$ cat src/rtl/wb_pkg.sv
// Shared definitions for the writeback commit stage: control-bus bit map,
// load-extract select encodings and the halt/resume state encoding.
package wb_pkg;

  localparam int CTL_REGWRITE = 0;
  localparam int CTL_MEMTOREG = 1;
  localparam int CTL_HIWRITE  = 2;
  localparam int CTL_LOWRITE  = 3;
  localparam int CTL_HILO64   = 4;
  localparam int CTL_CP0WRITE = 5;
  localparam int CTL_HALT     = 6;
  localparam int CTL_VALID    = 7;

  localparam logic [2:0] SEL_LW  = 3'd0;
  localparam logic [2:0] SEL_LB  = 3'd1;
  localparam logic [2:0] SEL_LBU = 3'd2;
  localparam logic [2:0] SEL_LH  = 3'd3;
  localparam logic [2:0] SEL_LHU = 3'd4;

  typedef enum logic [0:0] {
    WB_RUN    = 1'b0,
    WB_HALTED = 1'b1
  } wb_state_e;

endpackage

$ cat src/rtl/wb_load_extract.sv
// Little-endian byte/halfword extraction from a raw memory read word.
// Unlisted select codes fall back to the full word; addr[0] is ignored for halfwords.
module wb_load_extract
  import wb_pkg::*;
(
  input  logic [2:0]  sel_i,
  input  logic [1:0]  addr_i,
  input  logic [31:0] word_i,
  output logic [31:0] data_o
);

  logic [7:0]  byte_sel;
  logic [15:0] half_sel;

  always_comb begin
    byte_sel = 8'h00;
    case (addr_i)
      2'd0:    byte_sel = word_i[7:0];
      2'd1:    byte_sel = word_i[15:8];
      2'd2:    byte_sel = word_i[23:16];
      default: byte_sel = word_i[31:24];
    endcase
    half_sel = addr_i[1] ? word_i[31:16] : word_i[15:0];
  end

  always_comb begin
    data_o = word_i;
    case (sel_i)
      SEL_LB:  data_o = {{24{byte_sel[7]}}, byte_sel};
      SEL_LBU: data_o = {24'h000000, byte_sel};
      SEL_LH:  data_o = {{16{half_sel[15]}}, half_sel};
      SEL_LHU: data_o = {16'h0000, half_sel};
      default: data_o = word_i;
    endcase
  end

endmodule

$ cat src/rtl/wb_commit.sv
// Writeback commit stage: GPR/CP0/HI-LO write ports, retire counter, halt/resume FSM.
// Optional WB_HILO_BYPASS_EN adds hi_rd/lo_rd showing post-commit HI/LO combinationally.
//
// state  | meaning
// RUN    | instructions commit, adv=1
// HALTED | inputs ignored, adv=0 until resume
module wb_commit
  import wb_pkg::*;
#(
  parameter int CTRL_W = 34,
  parameter int CNT_W  = 32
) (
  input  logic              clk,
  input  logic              rset,
  input  logic [CTRL_W-1:0] ctrl_in,
  input  logic [4:0]        reg_w_in,
  input  logic [31:0]       alu_in,
  input  logic [31:0]       alu2_in,
  input  logic [31:0]       data_in,
  input  logic [31:0]       pc_in,
  input  logic [2:0]        sel_in,
  input  logic [63:0]       hilo_in,
  input  logic [31:0]       cp0_data_in,
  input  logic [4:0]        cp0_reg_in,
  input  logic              resume,
  output logic              adv,
  output logic              rf_we,
  output logic [4:0]        rf_waddr,
  output logic [31:0]       rf_wdata,
  output logic              cp0_we,
  output logic [4:0]        cp0_waddr,
  output logic [31:0]       cp0_wdata,
  output logic [31:0]       hi,
  output logic [31:0]       lo,
`ifdef WB_HILO_BYPASS_EN
  output logic [31:0]       hi_rd,
  output logic [31:0]       lo_rd,
`endif
  output logic [CNT_W-1:0]  retired,
  output logic              halted,
  output logic [31:0]       last_pc
);

  localparam logic [0:0] S_RUN    = WB_RUN;
  localparam logic [0:0] S_HALTED = WB_HALTED;

  logic [0:0]       state_q, state_d;
  logic             adv_q;
  logic             rf_we_q, rf_we_d;
  logic [4:0]       rf_waddr_q;
  logic [31:0]      rf_wdata_q, rf_wdata_d;
  logic             cp0_we_q, cp0_we_d;
  logic [4:0]       cp0_waddr_q;
  logic [31:0]      cp0_wdata_q;
  logic [31:0]      hi_q, hi_d, lo_q, lo_d;
  logic [CNT_W-1:0] retired_q;
  logic [31:0]      last_pc_q;
  logic [31:0]      load_data;
  logic             commit;

  logic unused_ctrl;
  assign unused_ctrl = ^ctrl_in[CTRL_W-1:8];

  wb_load_extract u_extract (
    .sel_i  (sel_in),
    .addr_i (alu_in[1:0]),
    .word_i (data_in),
    .data_o (load_data)
  );

  assign commit = ctrl_in[CTL_VALID] & (state_q == S_RUN);

  always_comb begin
    rf_we_d    = commit & ctrl_in[CTL_REGWRITE] & (reg_w_in != 5'd0);
    rf_wdata_d = ctrl_in[CTL_MEMTOREG] ? load_data : alu_in;
    cp0_we_d   = commit & ctrl_in[CTL_CP0WRITE];
  end

  // A 64-bit MULT/DIV result takes precedence over single MTHI/MTLO writes.
  always_comb begin
    hi_d = hi_q;
    lo_d = lo_q;
    if (commit) begin
      if (ctrl_in[CTL_HILO64]) begin
        hi_d = hilo_in[63:32];
        lo_d = hilo_in[31:0];
      end else begin
        if (ctrl_in[CTL_HIWRITE]) hi_d = alu2_in;
        if (ctrl_in[CTL_LOWRITE]) lo_d = alu2_in;
      end
    end
  end

  always_comb begin
    state_d = state_q;
    case (state_q)
      S_RUN:    if (commit && ctrl_in[CTL_HALT]) state_d = S_HALTED;
      S_HALTED: if (resume) state_d = S_RUN;
      default:  state_d = S_RUN;
    endcase
  end

  always_ff @(posedge clk or posedge rset) begin
    if (rset) begin
      state_q     <= S_RUN;
      adv_q       <= 1'b1;
      rf_we_q     <= 1'b0;
      rf_waddr_q  <= 5'd0;
      rf_wdata_q  <= 32'd0;
      cp0_we_q    <= 1'b0;
      cp0_waddr_q <= 5'd0;
      cp0_wdata_q <= 32'd0;
      hi_q        <= 32'd0;
      lo_q        <= 32'd0;
      retired_q   <= '0;
      last_pc_q   <= 32'd0;
    end else begin
      state_q  <= state_d;
      adv_q    <= (state_d == S_RUN);
      rf_we_q  <= rf_we_d;
      cp0_we_q <= cp0_we_d;
      hi_q     <= hi_d;
      lo_q     <= lo_d;
      if (rf_we_d) begin
        rf_waddr_q <= reg_w_in;
        rf_wdata_q <= rf_wdata_d;
      end
      if (cp0_we_d) begin
        cp0_waddr_q <= cp0_reg_in;
        cp0_wdata_q <= cp0_data_in;
      end
      if (commit) begin
        retired_q <= retired_q + 1'b1;
        last_pc_q <= pc_in;
      end
    end
  end

  assign adv       = adv_q;
  assign rf_we     = rf_we_q;
  assign rf_waddr  = rf_waddr_q;
  assign rf_wdata  = rf_wdata_q;
  assign cp0_we    = cp0_we_q;
  assign cp0_waddr = cp0_waddr_q;
  assign cp0_wdata = cp0_wdata_q;
  assign hi        = hi_q;
  assign lo        = lo_q;
  assign retired   = retired_q;
  assign halted    = (state_q == S_HALTED);
  assign last_pc   = last_pc_q;

`ifdef WB_HILO_BYPASS_EN
  assign hi_rd = hi_d;
  assign lo_rd = lo_d;
`endif

endmodule

$ cat config.mk
export PLATFORM = asap7
export DESIGN_NAME = wb_commit
export DESIGN_NICKNAME = d
export VERILOG_FILES = /design/src/rtl/wb_pkg.sv /design/src/rtl/wb_load_extract.sv /design/src/rtl/wb_commit.sv
export SDC_FILE = /design/constraint.sdc
export NUM_CORES = 1
export LEC_CHECK = 0
export ABC_AREA = 1
export BUFFER_PORTS_ARGS = -buffer_cell BUFx2_ASAP7_75t_R
export CAP_MARGIN = 20
export CORE_MARGIN = 1.2
export CORE_UTILIZATION = 40
export CORNER = BC
export CTS_CLUSTER_DIAMETER = 15
export DETAILED_ROUTE_END_ITERATION = 10
export PLACE_DENSITY_LB_ADDON = 0.15
export SYNTH_ARGS = -nofsm -noshare
export SYNTH_HDL_FRONTEND = slang
export SYNTH_SLANG_ARGS = --single-unit
$ cat constraint.sdc
# times in ps, capacitances in fF
create_clock -name clk -period 1120 [get_ports clk]
set_input_delay 224 -clock clk [delete_from_list [all_inputs] [get_ports clk]]
set_output_delay 224 -clock clk [all_outputs]
set_load 2 [all_outputs]
==> results of run 1 <==
[layout make-up]
type	count	area [um2]
tie cells	206	9.010
inverters	267	11.82
fillers	2348	204.3
clock buffers	42	6.226
multi-input cells	754	75.12
well taps	152	4.432
flip-flops and latches	206	78.09
repair buffers	463	34.19
clock inverters	1	0.07290
[power by group through the flow]
stage	Sequential, mW	Combinational, mW	Clock, mW
3_3_place_gp	0.334	0.305	0
5_1_grt	0.332	0.323	0.253
3_5_place_dp	0.334	0.307	0
6_report	0.329	0.306	0.240
4_1_cts	0.329	0.308	0.243
2_1_floorplan	0.333	0.203	0
[layout by cell type (no fill, tap or decap), types with 27 or more instances in the layout]
master	instances
AND2x2	28
AND3x1	55
AO21x1	154
AOI21x1	79
BUFx2	463
BUFx8	27
DFFASRHQNx1	206
INVx1	261
NAND2x1	157
NOR2x1	115
OAI21x1	91
TIEHIx1	206
[cells in the mapped netlist, drive strengths merged]
cell,instances
AND2,29
AND3,56
AND4,1
AO21,154
AO22,1
AOI21,79
BUF,69
DFFASRHQN,206
INV,267
NAND2,161
NAND3,3
NOR2,116
NOR3,4
OA21,8
OA22,1
OAI21,91
OAI22,23
OR4,4
TIEHI,1
XOR2,23
[kinds of logic (layout without fill, tap and decap cells)]
| family | count (synthesis) | count (layout) | share of synthesized area [%] |
|---|---|---|---|
| xor+xnor | 23 | 23 | 2.166 |
| compound gates | 357 | 357 | 22.08 |
| other cells | 1 | 206 | 0.02558 |
| simple gates | 374 | 374 | 19.68 |
| buf+inv | 336 | 773 | 10.39 |
| flops | 206 | 206 | 45.67 |
[layer usage]
| metal | wire [um] | vias up |
|---|---|---|
| M4 | 646 | 295 |
| M3 | 2034 | 892 |
| M7 | 0 | - |
| M6 | 0 | 0 |
| M2 | 1663 | 7237 |
| M1 | - | 5067 |
| M5 | 408 | 4 |
[path summary, 6_finish.rpt]
path / endpoint / cells past startpoint / slack, ps / from
worst max-delay path: rf_wdata[21] / 7 / 564 / ctrl_in[7]
worst min-delay path: rf_wdata[15] / 1 / 38 / rf_wdata[15]
worst max register to register: rf_wdata[21] / 5 / 739 / halted
worst min register to register: rf_wdata[15] / 1 / 38 / rf_wdata[15]
max in group asynchronous: cp0_wdata[18] / 3 / 835 / rset
min in group asynchronous: cp0_wdata[22] / 2 / 161 / rset
[stage by stage]
stage	area, um2	power (mW)	utilization, %	setup WS [ps]	instances
2_1_floorplan	180.0	0.5369	-	362.8	1502
3_3_place_gp	212.3	0.6390	50.17	522.7	2047
3_5_place_dp	212.7	0.6408	50.24	524.6	2048
4_1_cts	219.0	0.8809	51.73	599.6	2091
5_1_grt	219.0	0.9075	51.73	573.0	2091
6_report	219.0	0.8750	51.73	563.5	2091
[worst max-delay path: cells and delay by family]
family                 cells  cell delay [ps]
AOI/OAI and AO/OA          3              104
buffers and inverters      3              152
and+or+nand+nor            1               30
[sequential cells by signal, indices dropped and copies added, names as in the netlist]
| register | cells |
|---|---|
| adv | 1 |
| last_pc | 32 |
| halted | 1 |
| rf_wdata | 32 |
| cp0_wdata | 32 |
| hi | 32 |
| cp0_waddr | 5 |
| rf_waddr | 5 |
| cp0_we | 1 |
| retired | 32 |
| lo | 32 |
| rf_we | 1 |
==> results.ini, run 1 <==
[floorplanning]
die_h_um=23.08
rows=76
dieArea_um2=532.5
fp.dieW_um=23.08
initial_utilization_pct=40.40
core_area_um2=423.3
io_pins=480

[critical_path]
cp-end-kind=flip-flop
crit_path_max_fanout=52
max_stage_delay_ps=113
crit_required_ps=1174
cp_data_arrival_time_ps=611
startpoint_type=input pin
worstSetupPathType=in -> reg
cpMaxStageDelayCell=INVx2
cp_cell_sequence=BUFx2, BUFx3, AND3x1, OAI21x1, INVx2, OAI21x1, OAI22x1
path_common_cell=OAI21x1

[cts]
tritoncts=done
postCtsResizedCells=0
cts_buffer_depth=3
cts-root-buf=BUFx4
ctsHoldBuffers=0
clock_latency_ps=74
cts_buffers=25
numClockSinks=206
clk_pin_slew_ps=12
htree_levels=1
cts_setup_buffers=0

[synthesis]
ys_warn_count=1
syn_area_um2=171.0
ys_seq_elements=206
ys_types=30
synth_seq_area_share_pct=45.67
synth_cells=1297
yosys.area.top_type=DFFASRHQNx1
syn_area_per_cell_um2=0.1318
synthTopCellsByArea=DFFASRHQNx1, NAND2x1, AO21x1
synth_top_cell_area_share_pct=45.67

[global_routing]
gr-usage-m3_pct=18.92
grt_usage_pct=10.48
grt_start_max_net_pins=127
grt_pass1_wl_um=7132
gr-usage-m2_pct=22.58
first_global_vias=12700
busiest_layer=M2
grt_util_m4_pct=5.427
gr-total-overflow=0

[sta]
hold_viol=0
timing.final.crit_share_pct=49.69
max_slew_margin_pct=-1.750
fin_setup_tns_ps=0
worstMarginPinSlew_ps=325.6
setup_viol=0
grt_setup_unrepaired=false
fmaxAchievable_ghz=1.797
period_needed_ps=556.5
fin_skew_ps=4.526
hold_slack_ps=38.32
slew_viol_final=13

[route]
vias=13500
drtIter0Drc=252
drcViolationCount=0
vias_per_cell=6.454
avgRoutedWirePerCell_um=2.273
ant_nets=0
drt_wl_total_um=4753
first_pass_iters=4

[power]
switching_share_pct=34.63
p_int_mw=0.5719
pwr-share-seq_pct=37.6
pwr-share-clk_pct=27.4
power_frac_comb_pct=35.0
power.leakage_nw=101.1
p_per_area_mw_per_mm2=3996
ir_drop_uv=1194
switching_power_mw=0.3030

[finish]
layout-drive-gt1-share_pct=29.81
finalNetCount=2197
area_growth_pct=28.05
diodes=0

[hold_path]
hold_class=reg -> reg

[placed_design]
portBuffers=453
dpl.hpwl_um=3643
place.gp.congestion=0.5683

[status]
violations=slew limit
outcome=finished, violations left

[job]
drv_cap=0

(Power assumes the default switching activity.)
==> run 2: changes to the inputs <==
ABC_AREA = 0   (was 1)
clock period = 515 ps   (was 1120 ps; I/O delays follow)
==> results.ini, run 2 <==
[hold_path]
hold_class=in -> reg

[sta]
hold_slack_ps=34.27
fin_skew_ps=5.269
grt_setup_unrepaired=false
fin_setup_tns_ps=0
setup_viol=0
hold_viol=0
timing.final.crit_share_pct=63.09
period_needed_ps=324.9
max_slew_margin_pct=21.23
fmaxAchievable_ghz=3.078
worstMarginPinSlew_ps=252.1
slew_viol_final=0

[route]
vias_per_cell=6.469
drtIter0Drc=271
dr_wl_m4_um=672
ant_nets=0
vias=12530
drcViolationCount=0
wl_m2_um=1528
first_pass_iters=4
drt_wl_total_um=4365
wl_m3_um=1843
avgRoutedWirePerCell_um=2.253

[critical_path]
max_stage_delay_ps=55
cp_cell_sequence=AND2x2, BUFx3, NAND2x1, BUFx3, OA21x2
critical_path_buf_inv_count=2
cpMaxStageDelayCell=NAND2x1
cpLargestDelayFamily=simple AND/OR/NAND/NOR gates
worstSetupPathType=reg -> reg
crit_path_max_fanout=46
startpoint_type=flip-flop
crit_required_ps=572
cp_data_arrival_time_ps=382
cp-end-kind=flip-flop
path_common_cell=BUFx3

[finish]
area_growth_pct=31.25
diodes=0
fin_area_um2=207.8
final_common_cell=BUFx2
final_cell_mix=BUFx2, INVx1, DFFASRHQNx1, TIEHIx1, OA21x2
finalNetCount=2047
layout-drive-gt1-share_pct=45.23
fillers=2198
stdcell_count=1937

[cts]
clock_latency_ps=74
numClockSinks=206
htree_levels=1
clk_pin_slew_ps=12
cts_setup_buffers=0
tritoncts=done
ctsHoldBuffers=0
cts_buffer_depth=3
cts-root-buf=BUFx4
postCtsResizedCells=0
cts_buffers=26

[floorplanning]
io_pins=480
die_h_um=22.30
dieArea_um2=497.1
rows=73
fp.dieW_um=22.30
core_area_um2=390.6
initial_utilization_pct=40.54

[synthesis]
ys_types=33
synthTopCellsByArea=DFFASRHQNx1, OA21x2, AO21x1
ys_seq_elements=206
syn_area_per_cell_um2=0.1390
yosys.area.top_type=DFFASRHQNx1
synth_seq_area_share_pct=49.31
synth_top_cell_area_share_pct=49.31
synth_most_common_cell=INVx1
synthTopCellsByCount=INVx1, DFFASRHQNx1, OA21x2
syn_area_um2=158.4
synth_cells=1139
synthArstFlopShare_pct=100.0
synthFlopType=DFFASRHQNx1
ys_warn_count=1

[job]
drv_cap=0

[global_routing]
gr-total-overflow=0
grt_start_max_net_pins=113
grt_pass1_wl_um=6530
grt_usage_pct=10.17
first_global_vias=11710

[placed_design]
place.gp.congestion=0.5584
portBuffers=453
placed_area_um2=200.9
dp_cells=1891
dpl.hpwl_um=3317

[power]
ir_drop_uv=2718
p_per_area_mw_per_mm2=9325
power.leakage_nw=102.6

[status]
outcome=complete, no violations

[run 2: cell types whose count changed in the layout (fill, tap and decap cells not counted), sizes merged, moves of 32 or more]
cell | previous run | this run
OR3 | 0 | 40
OAI21 | 91 | 7
OR2 | 0 | 41
NAND2 | 161 | 83
OA21 | 8 | 159
AO21 | 154 | 122
AOI21 | 79 | 0
NOR2 | 116 | 10
AND3 | 56 | 2
[run 2: worst paths after layout]
kind                                end          from  slack [ps]  depth (start not counted)
min reg2reg                rf_wdata[29]  rf_wdata[29]          46                          1
max in group asynchronous   last_pc[24]          rset         343                          3
min in group asynchronous   last_pc[27]          rset          67                          2
max                        cp0_waddr[0]        halted         190                          5
max reg2reg                cp0_waddr[0]        halted         190                          5
min                              halted        resume          34                          2
[run 2: final cells by class]
cell class	instances	area [um2]	share of cell area (%)
sequential	206	78.09	37.57
multi-input combinational	632	64.82	31.19
timing repair buffer	466	34.34	16.52
inverter	235	10.35	4.981
tie	206	9.010	4.335
clock buffer	44	6.794	3.269
tap	146	4.257	2.048
clock inverter	2	0.1750	0.08418
[run 2: worst reg2reg max path, stage by stage (launching register included)]
cell and delay, ps:
DFFASRHQNx1 52, AND2x2 55, BUFx3 55, NAND2x1 71, BUFx3 39, OA21x2 36
[run 2: power by group]
group | internal [mW] | switching (mW) | total (mW) | leakage (nW)
Sequential | 0.677 | 0.0618 | 0.739 | 24.6
Combinational | 0.324 | 0.314 | 0.638 | 72.1
Clock | 0.336 | 0.226 | 0.562 | 5.94
Total | 1.34 | 0.601 | 1.94 | 103
[run 2: logic make-up (layout without fill, tap and decap cells)]
kind of cell           Yosys count  count (layout)  synth area share (%)
XOR/XNOR                        31              31                 3.167
AO/OA/AOI/OAI                  346             346                 23.27
flip-flops                     206             206                 49.31
AND/OR/NAND/NOR                255             255                 14.50
buffers and inverters          300             747                 9.723
other                            1             206               0.02762
[run 2: routing by layer]
layer / global-route usage, % / share of wire, %
M2: 21.77 / 35
M3: 17.99 / 42
M4: 6.347 / 15
M5: 4.564 / 7.3
M6: 0 / 0
M7: 0 / 0
[run 2: metrics by stage]
stage          setup slack [ps]  utilization (%)  total power, mW
5_1_grt                   179.6            53.21            2.005
3_5_place_dp              147.7            51.42            1.390
6_report                  190.1            53.21            1.938
4_1_cts                   198.6            53.21            1.952
2_1_floorplan             142.0                -            1.171
3_3_place_gp              146.8            51.42            1.387
==> run 3: changes to the inputs <==
clock period = 280 ps   (was 515 ps; I/O delays follow)
==> results.ini, run 3 (same netlist as run 2, synthesis figures left out) <==
[finish]
register_area_um2=78.09
area_growth_pct=34.41
layout-drive-gt1-share_pct=47.09
final_common_cell=BUFx2
fillers=2155
fin_area_um2=212.8
diodes=0
final_cell_mix=BUFx2, INVx1, DFFASRHQNx1, TIEHIx1, OA21x2
finalNetCount=2112
multiInputGateArea_um2=64.82
postLayoutCoreUtil_pct=54.49

[route]
wl_m3_um=1945
drtIter0Drc=303
ant_nets=0
avgRoutedWirePerCell_um=2.250
drcViolationCount=0
wl_m2_um=1636
dr_wl_m4_um=616
vias_per_cell=6.569
first_pass_iters=4
drt_wl_total_um=4499
vias=13140

[sta]
period_needed_ps=241.0
fmaxAchievable_ghz=4.149
max_slew_margin_pct=50.18
fin_skew_ps=4.148
hold_slack_ps=3.795
hold_viol=0
timing.final.ws_setup_ps=38.99
fin_setup_tns_ps=0
setup_viol=0
worstMarginPinSlew_ps=159.4
timing.final.crit_share_pct=86.08
slew_viol_final=0
grt_setup_unrepaired=false

[power]
p_per_area_mw_per_mm2=16810
p_int_mw=2.471
pwr-share-seq_pct=38.0
power.leakage_nw=106.0
pwr-share-clk_pct=28.5
switching_share_pct=30.96
power_frac_comb_pct=33.5
switching_power_mw=1.108
ir_drop_uv=4496

[critical_path]
rrSetupSlack_ps=39
crit_required_ps=336
regToRegEndpoint=retired[15]
r2r_cells=5
worstSetupPathType=reg -> reg
r2r-start=retired[0]
cp-end-kind=flip-flop
crit_path_max_fanout=11
cp_data_arrival_time_ps=297
startpoint_type=flip-flop

[cts]
cts_setup_buffers=0
clock_latency_ps=71
clk_pin_slew_ps=12
cts-root-buf=BUFx4
cts_buffer_depth=3
htree_levels=1
numClockSinks=206
tritoncts=done
cts_buffers=25

[floorplanning]
die_h_um=22.30
dieArea_um2=497.1
fp.dieW_um=22.30
rows=73
initial_utilization_pct=40.54
core_area_um2=390.6
io_pins=480

[placed_design]
placed_area_um2=202.0
place_ws_ps=37.29
portBuffers=453
place.gp.congestion=0.5765
dpl.hpwl_um=3460

[job]
drv_cap=0

[global_routing]
first_global_vias=12140
grt_usage_pct=10.51
grt_start_max_net_pins=66
grt_pass1_wl_um=6737
gr-total-overflow=0

[hold_path]
min_path_cells=3
min_to=rf_wdata[24]
hold_class=in -> reg
holdCritStartpoint=data_in[24]

[status]
outcome=complete, no violations

## run 3: cell count changes in the layout (fill, tap and decap cells not counted)
cell    delta
BUFx6f     +3
BUFx12     +1
BUFx3      +8
BUFx24     -1
BUFx2     +50
BUFx8      +3
INVx5      -1
## run 3: power by group through the flow
stage / registers, mW / clock network, mW / logic (mW)
2_1_floorplan: 1.37 / 0 / 0.781
3_3_place_gp: 1.38 / 0 / 1.18
3_5_place_dp: 1.38 / 0 / 1.18
4_1_cts: 1.36 / 1.03 / 1.20
5_1_grt: 1.37 / 1.07 / 1.26
6_report: 1.36 / 1.02 / 1.20
## run 3: what timing repair did
| action | CTS | global route |
|---|---|---|
| gates resized for setup | 0 | 0 |
| hold buffers | 47 | 8 |
| hold endpoints to repair | 53 | 8 |
## run 3: how the worst max path moves through the flow
stage,from,to,slack [ps],cells past startpoint
final,retired[0],retired[15],39,5
after detailed placement,alu_in[1],rf_wdata[3],37,7
after global placement,alu_in[1],rf_wdata[3],39,7
after floorplan,rset,adv,42,1
after global routing,retired[0],retired[15],34,5
after CTS,retired[0],retired[15],40,5
## run 3: stage by stage
step                power (mW)  instances
global route             3.701       2000
finish                   3.579       2000
detailed placement       2.562       1902
CTS                      3.594       1992
global placement         2.556       1902
floorplan                2.151       1344
## run 3: area by class of cell
type / count / area share [%]
Timing Repair Buffer: 532 / 18.55
Tap cell: 146 / 2.000
Tie cell: 206 / 4.233
Inverter: 235 / 4.864
Multi-Input combinational cell: 632 / 30.46
Clock inverter: 1 / 0.03425
Sequential cell: 206 / 36.69
Clock buffer: 42 / 3.172
## run 3: critical path, stage by stage (launching register included)
cell,delay [ps]
DFFASRHQNx1,50
OR3x1,30
OR3x1,45
OR3x1,38
OR5x1,37
XNOR2x2,21
## run 3: routing by layer
layer	part of all wire (%)	global-route usage (%)	vias up
M1	-	-	4845
M2	36	23.54	7041
M3	43	19.06	970
M4	14	5.141	281
M5	6.7	4.404	0
M6	0	0	0
M7	0	0	-
